$ cat src/rtl/hazard_pkg.sv
`default_nettype none
// ============================================================================
//  Module      : hazard_pkg
//  Description : Shared types for the pipeline hazard controller: FSM states,
//                forwarding-select encodings and the scoreboard entry record.
//  Revision    : 1.0 - initial release
// ============================================================================
package hazard_pkg;

    localparam int SB_AW = 5;

    typedef enum logic [1:0] {
        IDLE   = 2'd0,
        RUN    = 2'd1,
        FREEZE = 2'd2
    } state_e;

    localparam logic [1:0] FWD_REG   = 2'b00;
    localparam logic [1:0] FWD_EXMEM = 2'b10;
    localparam logic [1:0] FWD_MEMWB = 2'b01;

    typedef struct packed {
        logic             valid;
        logic [SB_AW-1:0] rd;
        logic             regwrite;
        logic             memread;
        logic [SB_AW-1:0] rs;
        logic [SB_AW-1:0] rt;
    } sb_entry_t;

    // An entry produces src when it is a live register write to a non-zero rd.
    function automatic logic sb_hit(input sb_entry_t e, input logic [SB_AW-1:0] src);
        return e.valid && e.regwrite && (e.rd != '0) && (e.rd == src);
    endfunction

    function automatic logic src_hazard(input sb_entry_t e,
                                        input logic [SB_AW-1:0] rs, input logic use_rs,
                                        input logic [SB_AW-1:0] rt, input logic use_rt);
        return (use_rs && sb_hit(e, rs)) || (use_rt && sb_hit(e, rt));
    endfunction

endpackage
`default_nettype wire

$ cat src/rtl/hazard_fwd_unit.sv
`default_nettype none
// ============================================================================
//  Module      : hazard_fwd_unit
//  Description : Selects the forwarding source for one EX operand by comparing
//                its register against the EX_MEM and MEM_WB scoreboard entries.
//  Revision    : 1.0 - initial release
// ============================================================================
module hazard_fwd_unit
    import hazard_pkg::*;
(
    input  logic [SB_AW-1:0] src_i,
    input  sb_entry_t        mem_ent_i,
    input  sb_entry_t        wb_ent_i,
    output logic [1:0]       fwd_o
);

    // The younger result in EX_MEM wins over the older one in MEM_WB.
    always_comb begin
        fwd_o = FWD_REG;
        if (sb_hit(mem_ent_i, src_i)) begin
            fwd_o = FWD_EXMEM;
        end else if (sb_hit(wb_ent_i, src_i)) begin
            fwd_o = FWD_MEMWB;
        end
    end

    logic unused_w;
    assign unused_w = ^{mem_ent_i.memread, mem_ent_i.rs, mem_ent_i.rt,
                        wb_ent_i.memread, wb_ent_i.rs, wb_ent_i.rt};

endmodule
`default_nettype wire

$ cat src/rtl/pipeline_hazard_ctrl.sv
`default_nettype none
// ============================================================================
//  Module      : pipeline_hazard_ctrl
//  Description : Hazard/sequencing controller for a 5-stage MIPS pipeline.
//                Optional macro HAZARD_FORWARDING_EN enables EX forwarding and
//                restricts data stalls to load-use.
//  Revision    : 1.0 - initial release
// ============================================================================
module pipeline_hazard_ctrl
    import hazard_pkg::*;
#(
    parameter int REG_AW = 5,
    parameter int CNT_W  = 16
) (
    input  logic              clk_i,
    input  logic              rst_i,
    input  logic              start_i,
    input  logic [REG_AW-1:0] id_rs_i,
    input  logic [REG_AW-1:0] id_rt_i,
    input  logic              id_use_rs_i,
    input  logic              id_use_rt_i,
    input  logic [REG_AW-1:0] id_rd_i,
    input  logic              id_regwrite_i,
    input  logic              id_memread_i,
    input  logic              branch_taken_i,
    input  logic              mem_stall_i,
    output logic              pc_write_o,
    output logic              if_id_write_o,
    output logic              if_id_flush_o,
    output logic              id_ex_bubble_o,
    output logic              ex_mem_write_o,
    output logic [1:0]        fwd_a_o,
    output logic [1:0]        fwd_b_o,
    output logic [CNT_W-1:0]  stall_cnt_o
);

    state_e           state_q, state_d;
    sb_entry_t        ex_q, ex_d, mem_q, mem_d, wb_q, wb_d;
    logic [CNT_W-1:0] stall_cnt_q, stall_cnt_d;
    logic [SB_AW-1:0] rs_w, rt_w, rd_w;
    logic             data_stall_w;
    logic             cnt_inc_w;

    assign rs_w = SB_AW'(id_rs_i);
    assign rt_w = SB_AW'(id_rt_i);
    assign rd_w = SB_AW'(id_rd_i);

`ifdef HAZARD_FORWARDING_EN
    // Only a load in EX cannot be forwarded in time.
    assign data_stall_w = ex_q.memread &&
                          src_hazard(ex_q, rs_w, id_use_rs_i, rt_w, id_use_rt_i);
`else
    assign data_stall_w = src_hazard(ex_q,  rs_w, id_use_rs_i, rt_w, id_use_rt_i) ||
                          src_hazard(mem_q, rs_w, id_use_rs_i, rt_w, id_use_rt_i) ||
                          src_hazard(wb_q,  rs_w, id_use_rs_i, rt_w, id_use_rt_i);
`endif

    always_comb begin
        state_d        = state_q;
        ex_d           = ex_q;
        mem_d          = mem_q;
        wb_d           = wb_q;
        cnt_inc_w      = 1'b0;
        pc_write_o     = 1'b0;
        if_id_write_o  = 1'b0;
        if_id_flush_o  = 1'b0;
        id_ex_bubble_o = 1'b1;
        ex_mem_write_o = 1'b0;
        case (state_q)
            IDLE: begin
                if (start_i) state_d = RUN;
            end
            default: begin
                if (mem_stall_i) begin
                    state_d        = FREEZE;
                    id_ex_bubble_o = 1'b0;
                    cnt_inc_w      = 1'b1;
                end else begin
                    state_d        = RUN;
                    ex_mem_write_o = 1'b1;
                    mem_d          = ex_q;
                    wb_d           = mem_q;
                    if (data_stall_w) begin
                        // A pending branch simply waits in ID until the stall clears.
                        ex_d      = '0;
                        cnt_inc_w = 1'b1;
                    end else begin
                        pc_write_o     = 1'b1;
                        if_id_write_o  = 1'b1;
                        id_ex_bubble_o = 1'b0;
                        if_id_flush_o  = branch_taken_i;
                        ex_d = '{valid: 1'b1, rd: rd_w, regwrite: id_regwrite_i,
                                 memread: id_memread_i, rs: rs_w, rt: rt_w};
                    end
                end
            end
        endcase
        stall_cnt_d = (cnt_inc_w && (stall_cnt_q != '1)) ? stall_cnt_q + CNT_W'(1)
                                                         : stall_cnt_q;
    end

    always_ff @(posedge clk_i) begin
        if (rst_i) begin
            state_q     <= IDLE;
            ex_q        <= '0;
            mem_q       <= '0;
            wb_q        <= '0;
            stall_cnt_q <= '0;
        end else begin
            state_q     <= state_d;
            ex_q        <= ex_d;
            mem_q       <= mem_d;
            wb_q        <= wb_d;
            stall_cnt_q <= stall_cnt_d;
        end
    end

    assign stall_cnt_o = stall_cnt_q;

`ifdef HAZARD_FORWARDING_EN
    logic [1:0] fwd_a_sel_w, fwd_b_sel_w;

    hazard_fwd_unit u_fwd_a (
        .src_i     (ex_q.rs),
        .mem_ent_i (mem_q),
        .wb_ent_i  (wb_q),
        .fwd_o     (fwd_a_sel_w)
    );

    hazard_fwd_unit u_fwd_b (
        .src_i     (ex_q.rt),
        .mem_ent_i (mem_q),
        .wb_ent_i  (wb_q),
        .fwd_o     (fwd_b_sel_w)
    );

    assign fwd_a_o = (state_q == IDLE) ? FWD_REG : fwd_a_sel_w;
    assign fwd_b_o = (state_q == IDLE) ? FWD_REG : fwd_b_sel_w;
`else
    assign fwd_a_o = FWD_REG;
    assign fwd_b_o = FWD_REG;
`endif

    logic unused_w;
    assign unused_w = ^{ex_q, mem_q, wb_q};

endmodule
`default_nettype wire

$ cat config.mk
export PLATFORM = asap7
export DESIGN_NAME = pipeline_hazard_ctrl
export DESIGN_NICKNAME = d
export VERILOG_FILES = /design/src/rtl/hazard_pkg.sv /design/src/rtl/hazard_fwd_unit.sv /design/src/rtl/pipeline_hazard_ctrl.sv
export SDC_FILE = /design/constraint.sdc
export NUM_CORES = 1
export LEC_CHECK = 0
export BUFFER_PORTS_ARGS = -buffer_cell BUFx4_ASAP7_75t_R
export CAP_MARGIN = 25
export CORE_UTILIZATION = 58
export CORNER = WC
export CTS_BUF_LIST = BUFx8_ASAP7_75t_R
export DETAILED_ROUTE_END_ITERATION = 7
export PLACE_DENSITY = 0.83
export SLEW_MARGIN = 20
export SYNTH_ARGS = -nofsm -noshare
export SYNTH_HDL_FRONTEND = slang
export SYNTH_SLANG_ARGS = --single-unit
$ cat constraint.sdc
# times in ps, capacitances in fF
create_clock -name clk_i -period 680 [get_ports clk_i]
set_clock_uncertainty 20 [all_clocks]
set_input_delay 170 -clock clk_i [delete_from_list [all_inputs] [get_ports clk_i]]
set_output_delay 170 -clock clk_i [all_outputs]
set_load 2 [all_outputs]
==> results of run 1 <==
==> flip-flops by register name, summed over array words and instances, names as in the netlist <==
register     count
state_q          2
mem_q            7
stall_cnt_o     16
wb_q             7
ex_q             7
==> layout by cell type, fill, tap and decap left out, types with 5 or more instances in the layout <==
cell / Yosys / layout
NOR2x1_ASAP7_75t_R: 7 / 6
DFFHQNx1_ASAP7_75t_R: 39 / 39
OA211x2_ASAP7_75t_R: 16 / 16
OAI22x1_ASAP7_75t_R: 6 / 6
BUFx6f_ASAP7_75t_R: 0 / 8
XNOR2x2_ASAP7_75t_R: 14 / 14
BUFx8_ASAP7_75t_R: 0 / 6
OR3x1_ASAP7_75t_R: 8 / 8
OA21x2_ASAP7_75t_R: 8 / 8
AND2x2_ASAP7_75t_R: 13 / 13
AOI21x1_ASAP7_75t_R: 5 / 5
BUFx4f_ASAP7_75t_R: 0 / 5
BUFx4_ASAP7_75t_R: 0 / 31
XOR2x2_ASAP7_75t_R: 11 / 11
NAND2x1_ASAP7_75t_R: 27 / 27
AO21x1_ASAP7_75t_R: 15 / 15
AND4x1_ASAP7_75t_R: 11 / 11
AND3x1_ASAP7_75t_R: 18 / 18
BUFx2_ASAP7_75t_R: 34 / 23
INVx1_ASAP7_75t_R: 33 / 33
OR4x1_ASAP7_75t_R: 6 / 6
==> worst paths after layout <==
kind	to	slack, ps	depth (start not counted)	startpoint
min	ex_q[11]	96	2	ex_q[11]
min reg2reg	ex_q[11]	96	2	ex_q[11]
max reg2reg	stall_cnt_o[2]	129	7	stall_cnt_o[6]
max	id_ex_bubble_o	-17	9	id_rs_i[0]
==> layer usage <==
layer / wire length [um] / track usage
M2: 260 / 0.185
M3: 330 / 0.174
M4: 59 / 0.0283
M5: 21 / 0.0234
M6: 0 / 0
M7: 0 / 0
==> power groups by stage <==
stage	Combinational (uW)	Sequential [uW]	Clock, uW
floorplan	21.2	61.5	0
global placement	26.5	61.7	0
detailed placement	26.8	61.7	0
CTS	27.5	59.9	42.4
global route	29.3	60.0	44.1
finish	28.2	59.9	42.1
==> logic make-up (layout without fill, tap and decap cells) <==
group	count (synthesis)	count (layout)	synth area share
xor gates and xnor gates	25	25	0.113
other	1	4	0.00123
buffers and inverters	68	112	0.113
AOI/OAI and AO/OA	58	58	0.186
and+or+nand+nor	101	101	0.267
DFF	39	39	0.320
==> tightest hold or removal path, cell delays in order, from the launching register on <==
cell and delay (ps):
DFFHQNx1_ASAP7_75t_R 88, OAI22x1_ASAP7_75t_R 19, AND2x2_ASAP7_75t_R 28
==> stage by stage <==
stage               TNS (ps)  instances  hold WS [ps]
finish                 -29.0        395          95.5
global route           -51.5        395          98.3
CTS                    -22.2        389          94.7
detailed placement     -91.4        377          93.6
global placement       -84.8        377          93.8
floorplan                  0        295          87.6
==> what timing repair did <==
action	4_1_cts	5_1_grt
hold endpoints to repair	0	0
setup endpoints to repair	4	4
setup buffers	4	6
pin swaps	21	8
gates resized for setup	17	3
==> cell type report <==
cell class / instances / area (um^2)
inverter: 33 / 1.44
fill: 285 / 15.7
sequential: 39 / 11.4
tie: 4 / 0.175
tap: 56 / 1.63
clock buffer: 6 / 1.05
clock inverter: 2 / 0.131
timing repair buffer: 71 / 7.12
multi-input combinational: 184 / 20.2
==> key figures, run 1 <==
Run status
  – Outcome: complete, but fails checks
  – Failing checks: negative setup slack

Power and ir drop
  – Part of the total power dissipated in sequential elements: 0.460
  – Relative contribution of the clock network to total power: 0.324
  – PnR Total Power: approximately 130 uW
  – Total internal power: between 90 and 100 uW
  – Power per Cell Area: a little over 3000 nW/um^2
  – Portion of total power attributed to combinational logic: 0.217
  – Largest voltage drop on the vdd net: 0.00132 V
  – Net switching power: roughly 32 uW
  – Static Leak: a little under 0.6 uW
  – Switching power share of the total: 0.247

STA
  – Minimum clock period: ~700 ps
  – Final setup viols: 2
  – Final max-slew violation count: 0
  – Share of the clock period used by the worst path after layout: 1.03
  – Achievable Freq: around 1.4 GHz
  – Number of failing hold endpoints at the final stage: 0
  – Setup ws final: -17.2 ps
  – Normalized max-slew margin: 0.541
  – RSZ-0062 raised after global routing: true
  – Worst slew pin tran: ~150 ps

Critical path
  – Crit path max fanout: 4
  – Critical path buffer and inverter count: 3
  – Setup crit start kind: input pin
  – Endpoint kind of the worst setup timing path: output pin
  – Crit path required time: between 400 and 500 ps
  – Type of the worst setup path: input pin to output pin
  – Dominant cell type by count on the critical path: AND2x2_ASAP7_75t_R
  – Crit path cell chain: BUFx12f -> XOR2x2 -> AND2x2 -> AO32x1 -> AND2x2 -> OR3x1 -> BUFx3 -> AO21x1 -> BUFx6f
  – Critical path's largest stage delay: 60 ps
  – Worst-path cell with the longest stage delay: OR3x1_ASAP7_75t_R
  – Arr. time, crit path: 507 ps
  – CP top delay family: simple AND/OR/NAND/NOR gates

Floorplanning
  – Height of the chip: 9.83 um
  – Std-Cell Rows: 28
  – Placeable core region: just under 60 um^2
  – Area of the die: slightly below 100 um^2
  – Initial core utilization: 0.604
  – Top-Level Pins: 49
  – Die outline width: roughly 10 um

Drt
  – TritonRoute pass-1 iters: 3
  – DRC violations left: 0
  – Via density: roughly 6.7
  – Total Routed Length: around 670 um
  – Routed wirelength normalized by instance count: between 1.5 and 2 um
  – Count of vias placed by the detailed router: around 2600
  – Detail Route Antenna Nets: 0
  – Initial detailed-routing violation count: 57

Finish
  – Cell area after layout: between 40 and 50 um^2
  – Share of cells above drive strength 1: 0.428
  – Final core utilization: 0.733
  – Final antenna diode count: 0
  – Nets: about 360
  – Layout overhead on the synthesized area: 21.3%

CTS
  – Quantity of hold-fixing buffers added after cts: 0
  – Clock Tree Root: BUFx8_ASAP7_75t_R
  – Clock Sink Count: 39
  – Skew-Pair Late Insertion Delay: ~67 ps
  – Number of buffers created by CTS: 5
  – Clock edge transition at the registers on the reported setup and hold paths: between 20 and 25 ps
  – Largest buffer count on any clock path: 2
  – CTS tree: done
  – H-Tree Level Count: 2

Synthesis
  – Number of synthesis warnings: 1
  – Most common library cells after synthesis: DFFHQNx1_ASAP7_75t_R, BUFx2_ASAP7_75t_R, INVx1_ASAP7_75t_R, NAND2x1_ASAP7_75t_R, AND3x1_ASAP7_75t_R
  – Cell Area, Synth: 35.5 um^2
  – Gate Count Post-Synth: 292
  – Leading post-synthesis cells by cell area: DFFHQNx1_ASAP7_75t_R, BUFx2_ASAP7_75t_R, NAND2x1_ASAP7_75t_R, XNOR2x2_ASAP7_75t_R, OA211x2_ASAP7_75t_R
  – Post-synthesis area per instance: approximately 0.12 um^2
  – Most repeated cell in the gate-level netlist after synthesis: DFFHQNx1_ASAP7_75t_R
  – Count of unique library cells instantiated by Yosys: 29
  – Largest area contributor in the netlist: DFFHQNx1_ASAP7_75t_R
  – Proportion of synthesized flip-flops having asynchronous set or reset: 0
  – Main synth FF type: DFFHQNx1_ASAP7_75t_R
  – Proportion of synthesized chip area in sequential cells: 0.320
  – Fraction of synthesized cell area taken by the top area cell type: 0.320
  – Number of synthesized register bits: 39

Global route
  – First-pass GRT wire length: 1070 um
  – Maximum number of pins on one net before global-route repair: 25
  – Aggregate global routing overflow: 0
  – Global Route Usage Sum: 0.0845
  – Number of global-route vias before repair: 2394

Place
  – Routability congestion estimate: approximately 0.53
  – Sum of net half-perimeters after detailed placement: between 400 and 500 um
  – Setup slack after placement: -42.1 ps
  – Count of input and output buffers: 43
  – Post-place instance area: 40.6 um^2

Flow run
  – Number of max-capacitance violations reported: 0

Hold path
  – Min-delay worst type: register to register
No activity file was read; power rests on OpenSTA's default activity.
==> run 2: changes to the inputs <==
BUFFER_PORTS_ARGS = -buffer_cell BUFx2_ASAP7_75t_R   (was -buffer_cell BUFx4_ASAP7_75t_R)
CORE_ASPECT_RATIO = 0.6   (was unset)
CORE_MARGIN = 1.2   (was unset)
==> run 2 against run 1 <==
Against the previous run: the flow still finishes with violations (negative setup slack); core utilization is 1.3 points higher; fmax shrank 1.4%; sequential cell count unchanged.
==> key figures, run 2 (same netlist as run 1, synthesis figures left out) <==
Global route
  – Maximum number of pins on one net before global-route repair: 25
  – Number of global-route vias before repair: between 2000 and 2500
  – First-pass GRT wire length: between 1000 and 1500 um
  – Global Route Usage Sum: 0.0877
  – Aggregate global routing overflow: 0

Place
  – Post-place instance area: between 30 and 40 um^2
  – Routability congestion estimate: roughly 0.62
  – Setup slack after placement: -36.2 ps
  – Sum of net half-perimeters after detailed placement: ~520 um
  – Count of input and output buffers: 43
  – Cell total after placement: ~360

Critical path
  – R2r startpoint: mem_q[14]
  – Destination of the worst register-to-register timing path: stall_cnt_o[15]
  – Crit path max fanout: 4
  – Worst reg2reg path depth: 11
  – Worst reg-to-reg setup slack: approximately 96 ps
  – Setup crit start kind: input pin
  – Endpoint kind of the worst setup timing path: output pin
  – Crit path required time: 490 ps
  – Arr. time, crit path: between 500 and 600 ps
  – Type of the worst setup path: input pin to output pin

Drt
  – Via density: ~7.2
  – Routed wirelength normalized by instance count: between 2 and 2.5 um
  – DRC violations left: 0
  – Total Routed Length: between 700 and 800 um
  – Routed length on M3: approximately 350 um
  – M4 wirelength from detailed routing: ~88 um
  – Top layer used by detailed routing: M5
  – TritonRoute pass-1 iters: 4
  – Detail Route Antenna Nets: 0
  – Initial detailed-routing violation count: 101
  – Count of vias placed by the detailed router: ~2700
  – DRT M2 WL: about 300 um

STA
  – Hold slack: approximately 99 ps
  – Setup ws final: -27.3 ps
  – Final max-slew violation count: 0
  – Normalized max-slew margin: 0.500
  – Final setup viols: 4
  – Achievable Freq: ~1.4 GHz
  – Share of the clock period used by the worst path after layout: 1.04
  – Number of failing hold endpoints at the final stage: 0
  – RSZ-0062 raised after global routing: true
  – Worst slew pin tran: around 160 ps
  – Minimum clock period: a little over 700 ps

Finish
  – Largest register FFs: 16
  – Nets: approximately 360
  – Most frequent cells in the layout: BUFx2_ASAP7_75t_R, DFFHQNx1_ASAP7_75t_R, INVx1_ASAP7_75t_R
  – Cell area after layout: between 40 and 50 um^2
  – Cell Count, Final, Fillers Out: approximately 380
  – Final antenna diode count: 0
  – Layout overhead on the synthesized area: 19.6%
  – Share of cells above drive strength 1: 0.431
  – Final core utilization: 0.746
  – Fill count: 264
  – Leading cell type in the layout, fill and taps excluded: BUFx2_ASAP7_75t_R

Hold path
  – Hold Crit Depth: 2
  – End point of the most critical hold path: ex_q[11]
  – Min-delay worst type: register to register
  – Beginning of the worst hold path: ex_q[11]

CTS
  – Clock Tree Root: BUFx8_ASAP7_75t_R
  – Clock Sink Count: 39
  – Largest buffer count on any clock path: 2
  – Number of buffers created by CTS: 5
  – Skew-Pair Late Insertion Delay: roughly 67 ps
  – Clock edge transition at the registers on the reported setup and hold paths: between 20 and 25 ps
  – CTS tree: done
  – H-Tree Level Count: 2
  – Quantity of hold-fixing buffers added after cts: 0

Power and ir drop
  – Largest voltage drop on the vdd net: 0.00193 V
  – Static Leak: ~0.57 uW
  – Power per Cell Area: 3080 nW/um^2

Run status
  – Outcome: complete, but fails checks
  – Failing checks: negative setup slack

Floorplanning
  – Initial core utilization: 0.624
  – Height of the chip: ~8.5 um
  – Std-Cell Rows: 21
  – Placeable core region: approximately 57 um^2
  – Area of the die: approximately 110 um^2
  – Die outline width: 12.5 um
  – Top-Level Pins: around 50

Flow run
  – Number of max-capacitance violations reported: 0
## run 2: cell types whose count changed in the layout (fill, tap and decap cells not counted), moves of 2 or more
cell,before,now
BUFx12f_ASAP7_75t_R,1,6
BUFx4f_ASAP7_75t_R,5,0
BUFx3_ASAP7_75t_R,3,5
BUFx6f_ASAP7_75t_R,8,4
BUFx2_ASAP7_75t_R,23,57
BUFx4_ASAP7_75t_R,31,0
## run 2: cell type report
class                           count  area, um^2  area share
Clock buffer                        6        1.05      0.0247
Clock inverter                      2       0.131     0.00309
Inverter                           33        1.44      0.0340
Multi-Input combinational cell    184        20.2       0.476
Sequential cell                    39        11.4       0.268
Tap cell                           42        1.22      0.0288
Tie cell                            4       0.175     0.00412
Timing Repair Buffer               73        6.87       0.162
## run 2: report_power, final
part / switching, uW / internal [uW] / total [uW]
Combinational: 12.1 / 16.2 / 28.8
Sequential: 2.74 / 57.0 / 59.9
Clock: 18.1 / 24.2 / 42.3
## run 2: critical path: stages
cell                 delay [ps]
BUFx12f_ASAP7_75t_R          18
XNOR2x2_ASAP7_75t_R          50
OR4x1_ASAP7_75t_R            61
OA22x2_ASAP7_75t_R           41
NOR2x1_ASAP7_75t_R           23
OR3x1_ASAP7_75t_R            53
NOR2x2_ASAP7_75t_R           34
AND2x4_ASAP7_75t_R           39
BUFx6f_ASAP7_75t_R           25
## run 2: timing repair
action / in CTS / in global routing
pin swaps: 23 / 8
setup endpoints to repair: 4 / 4
setup buffers: 10 / 9
gates resized for setup: 36 / 2
## run 2: worst max-delay path by stage
stage                from              to  slack, ps  depth (start not counted)
6_report       id_rt_i[0]   if_id_flush_o        -27                          9
5_1_grt        id_rt_i[0]   if_id_flush_o        -33                          9
4_1_cts        id_rs_i[0]  id_ex_bubble_o        -18                          9
3_5_place_dp   id_rt_i[0]   if_id_flush_o        -36                          9
3_3_place_gp   id_rs_i[3]   if_id_flush_o        -33                          9
2_1_floorplan  id_rs_i[4]   if_id_flush_o          8                          8
## run 2: per-layer routing
| layer | GRT usage | up-vias |
|---|---|---|
| M5 | 0.0254 | 0 |
| M6 | 0 | 0 |
| M3 | 0.161 | 205 |
| M4 | 0.0278 | 43 |
| M7 | 0 | - |
| M2 | 0.215 | 1427 |
| M1 | - | 1072 |
## run 2: stage by stage
stage | TNS [ps] | power [uW]
final | -70.4 | 131
after global routing | -91.0 | 134
after CTS | -34.5 | 129
after detailed placement | -87.7 | 86.3
after global placement | -74.8 | 86.0
after floorplan | 0 | 82.7
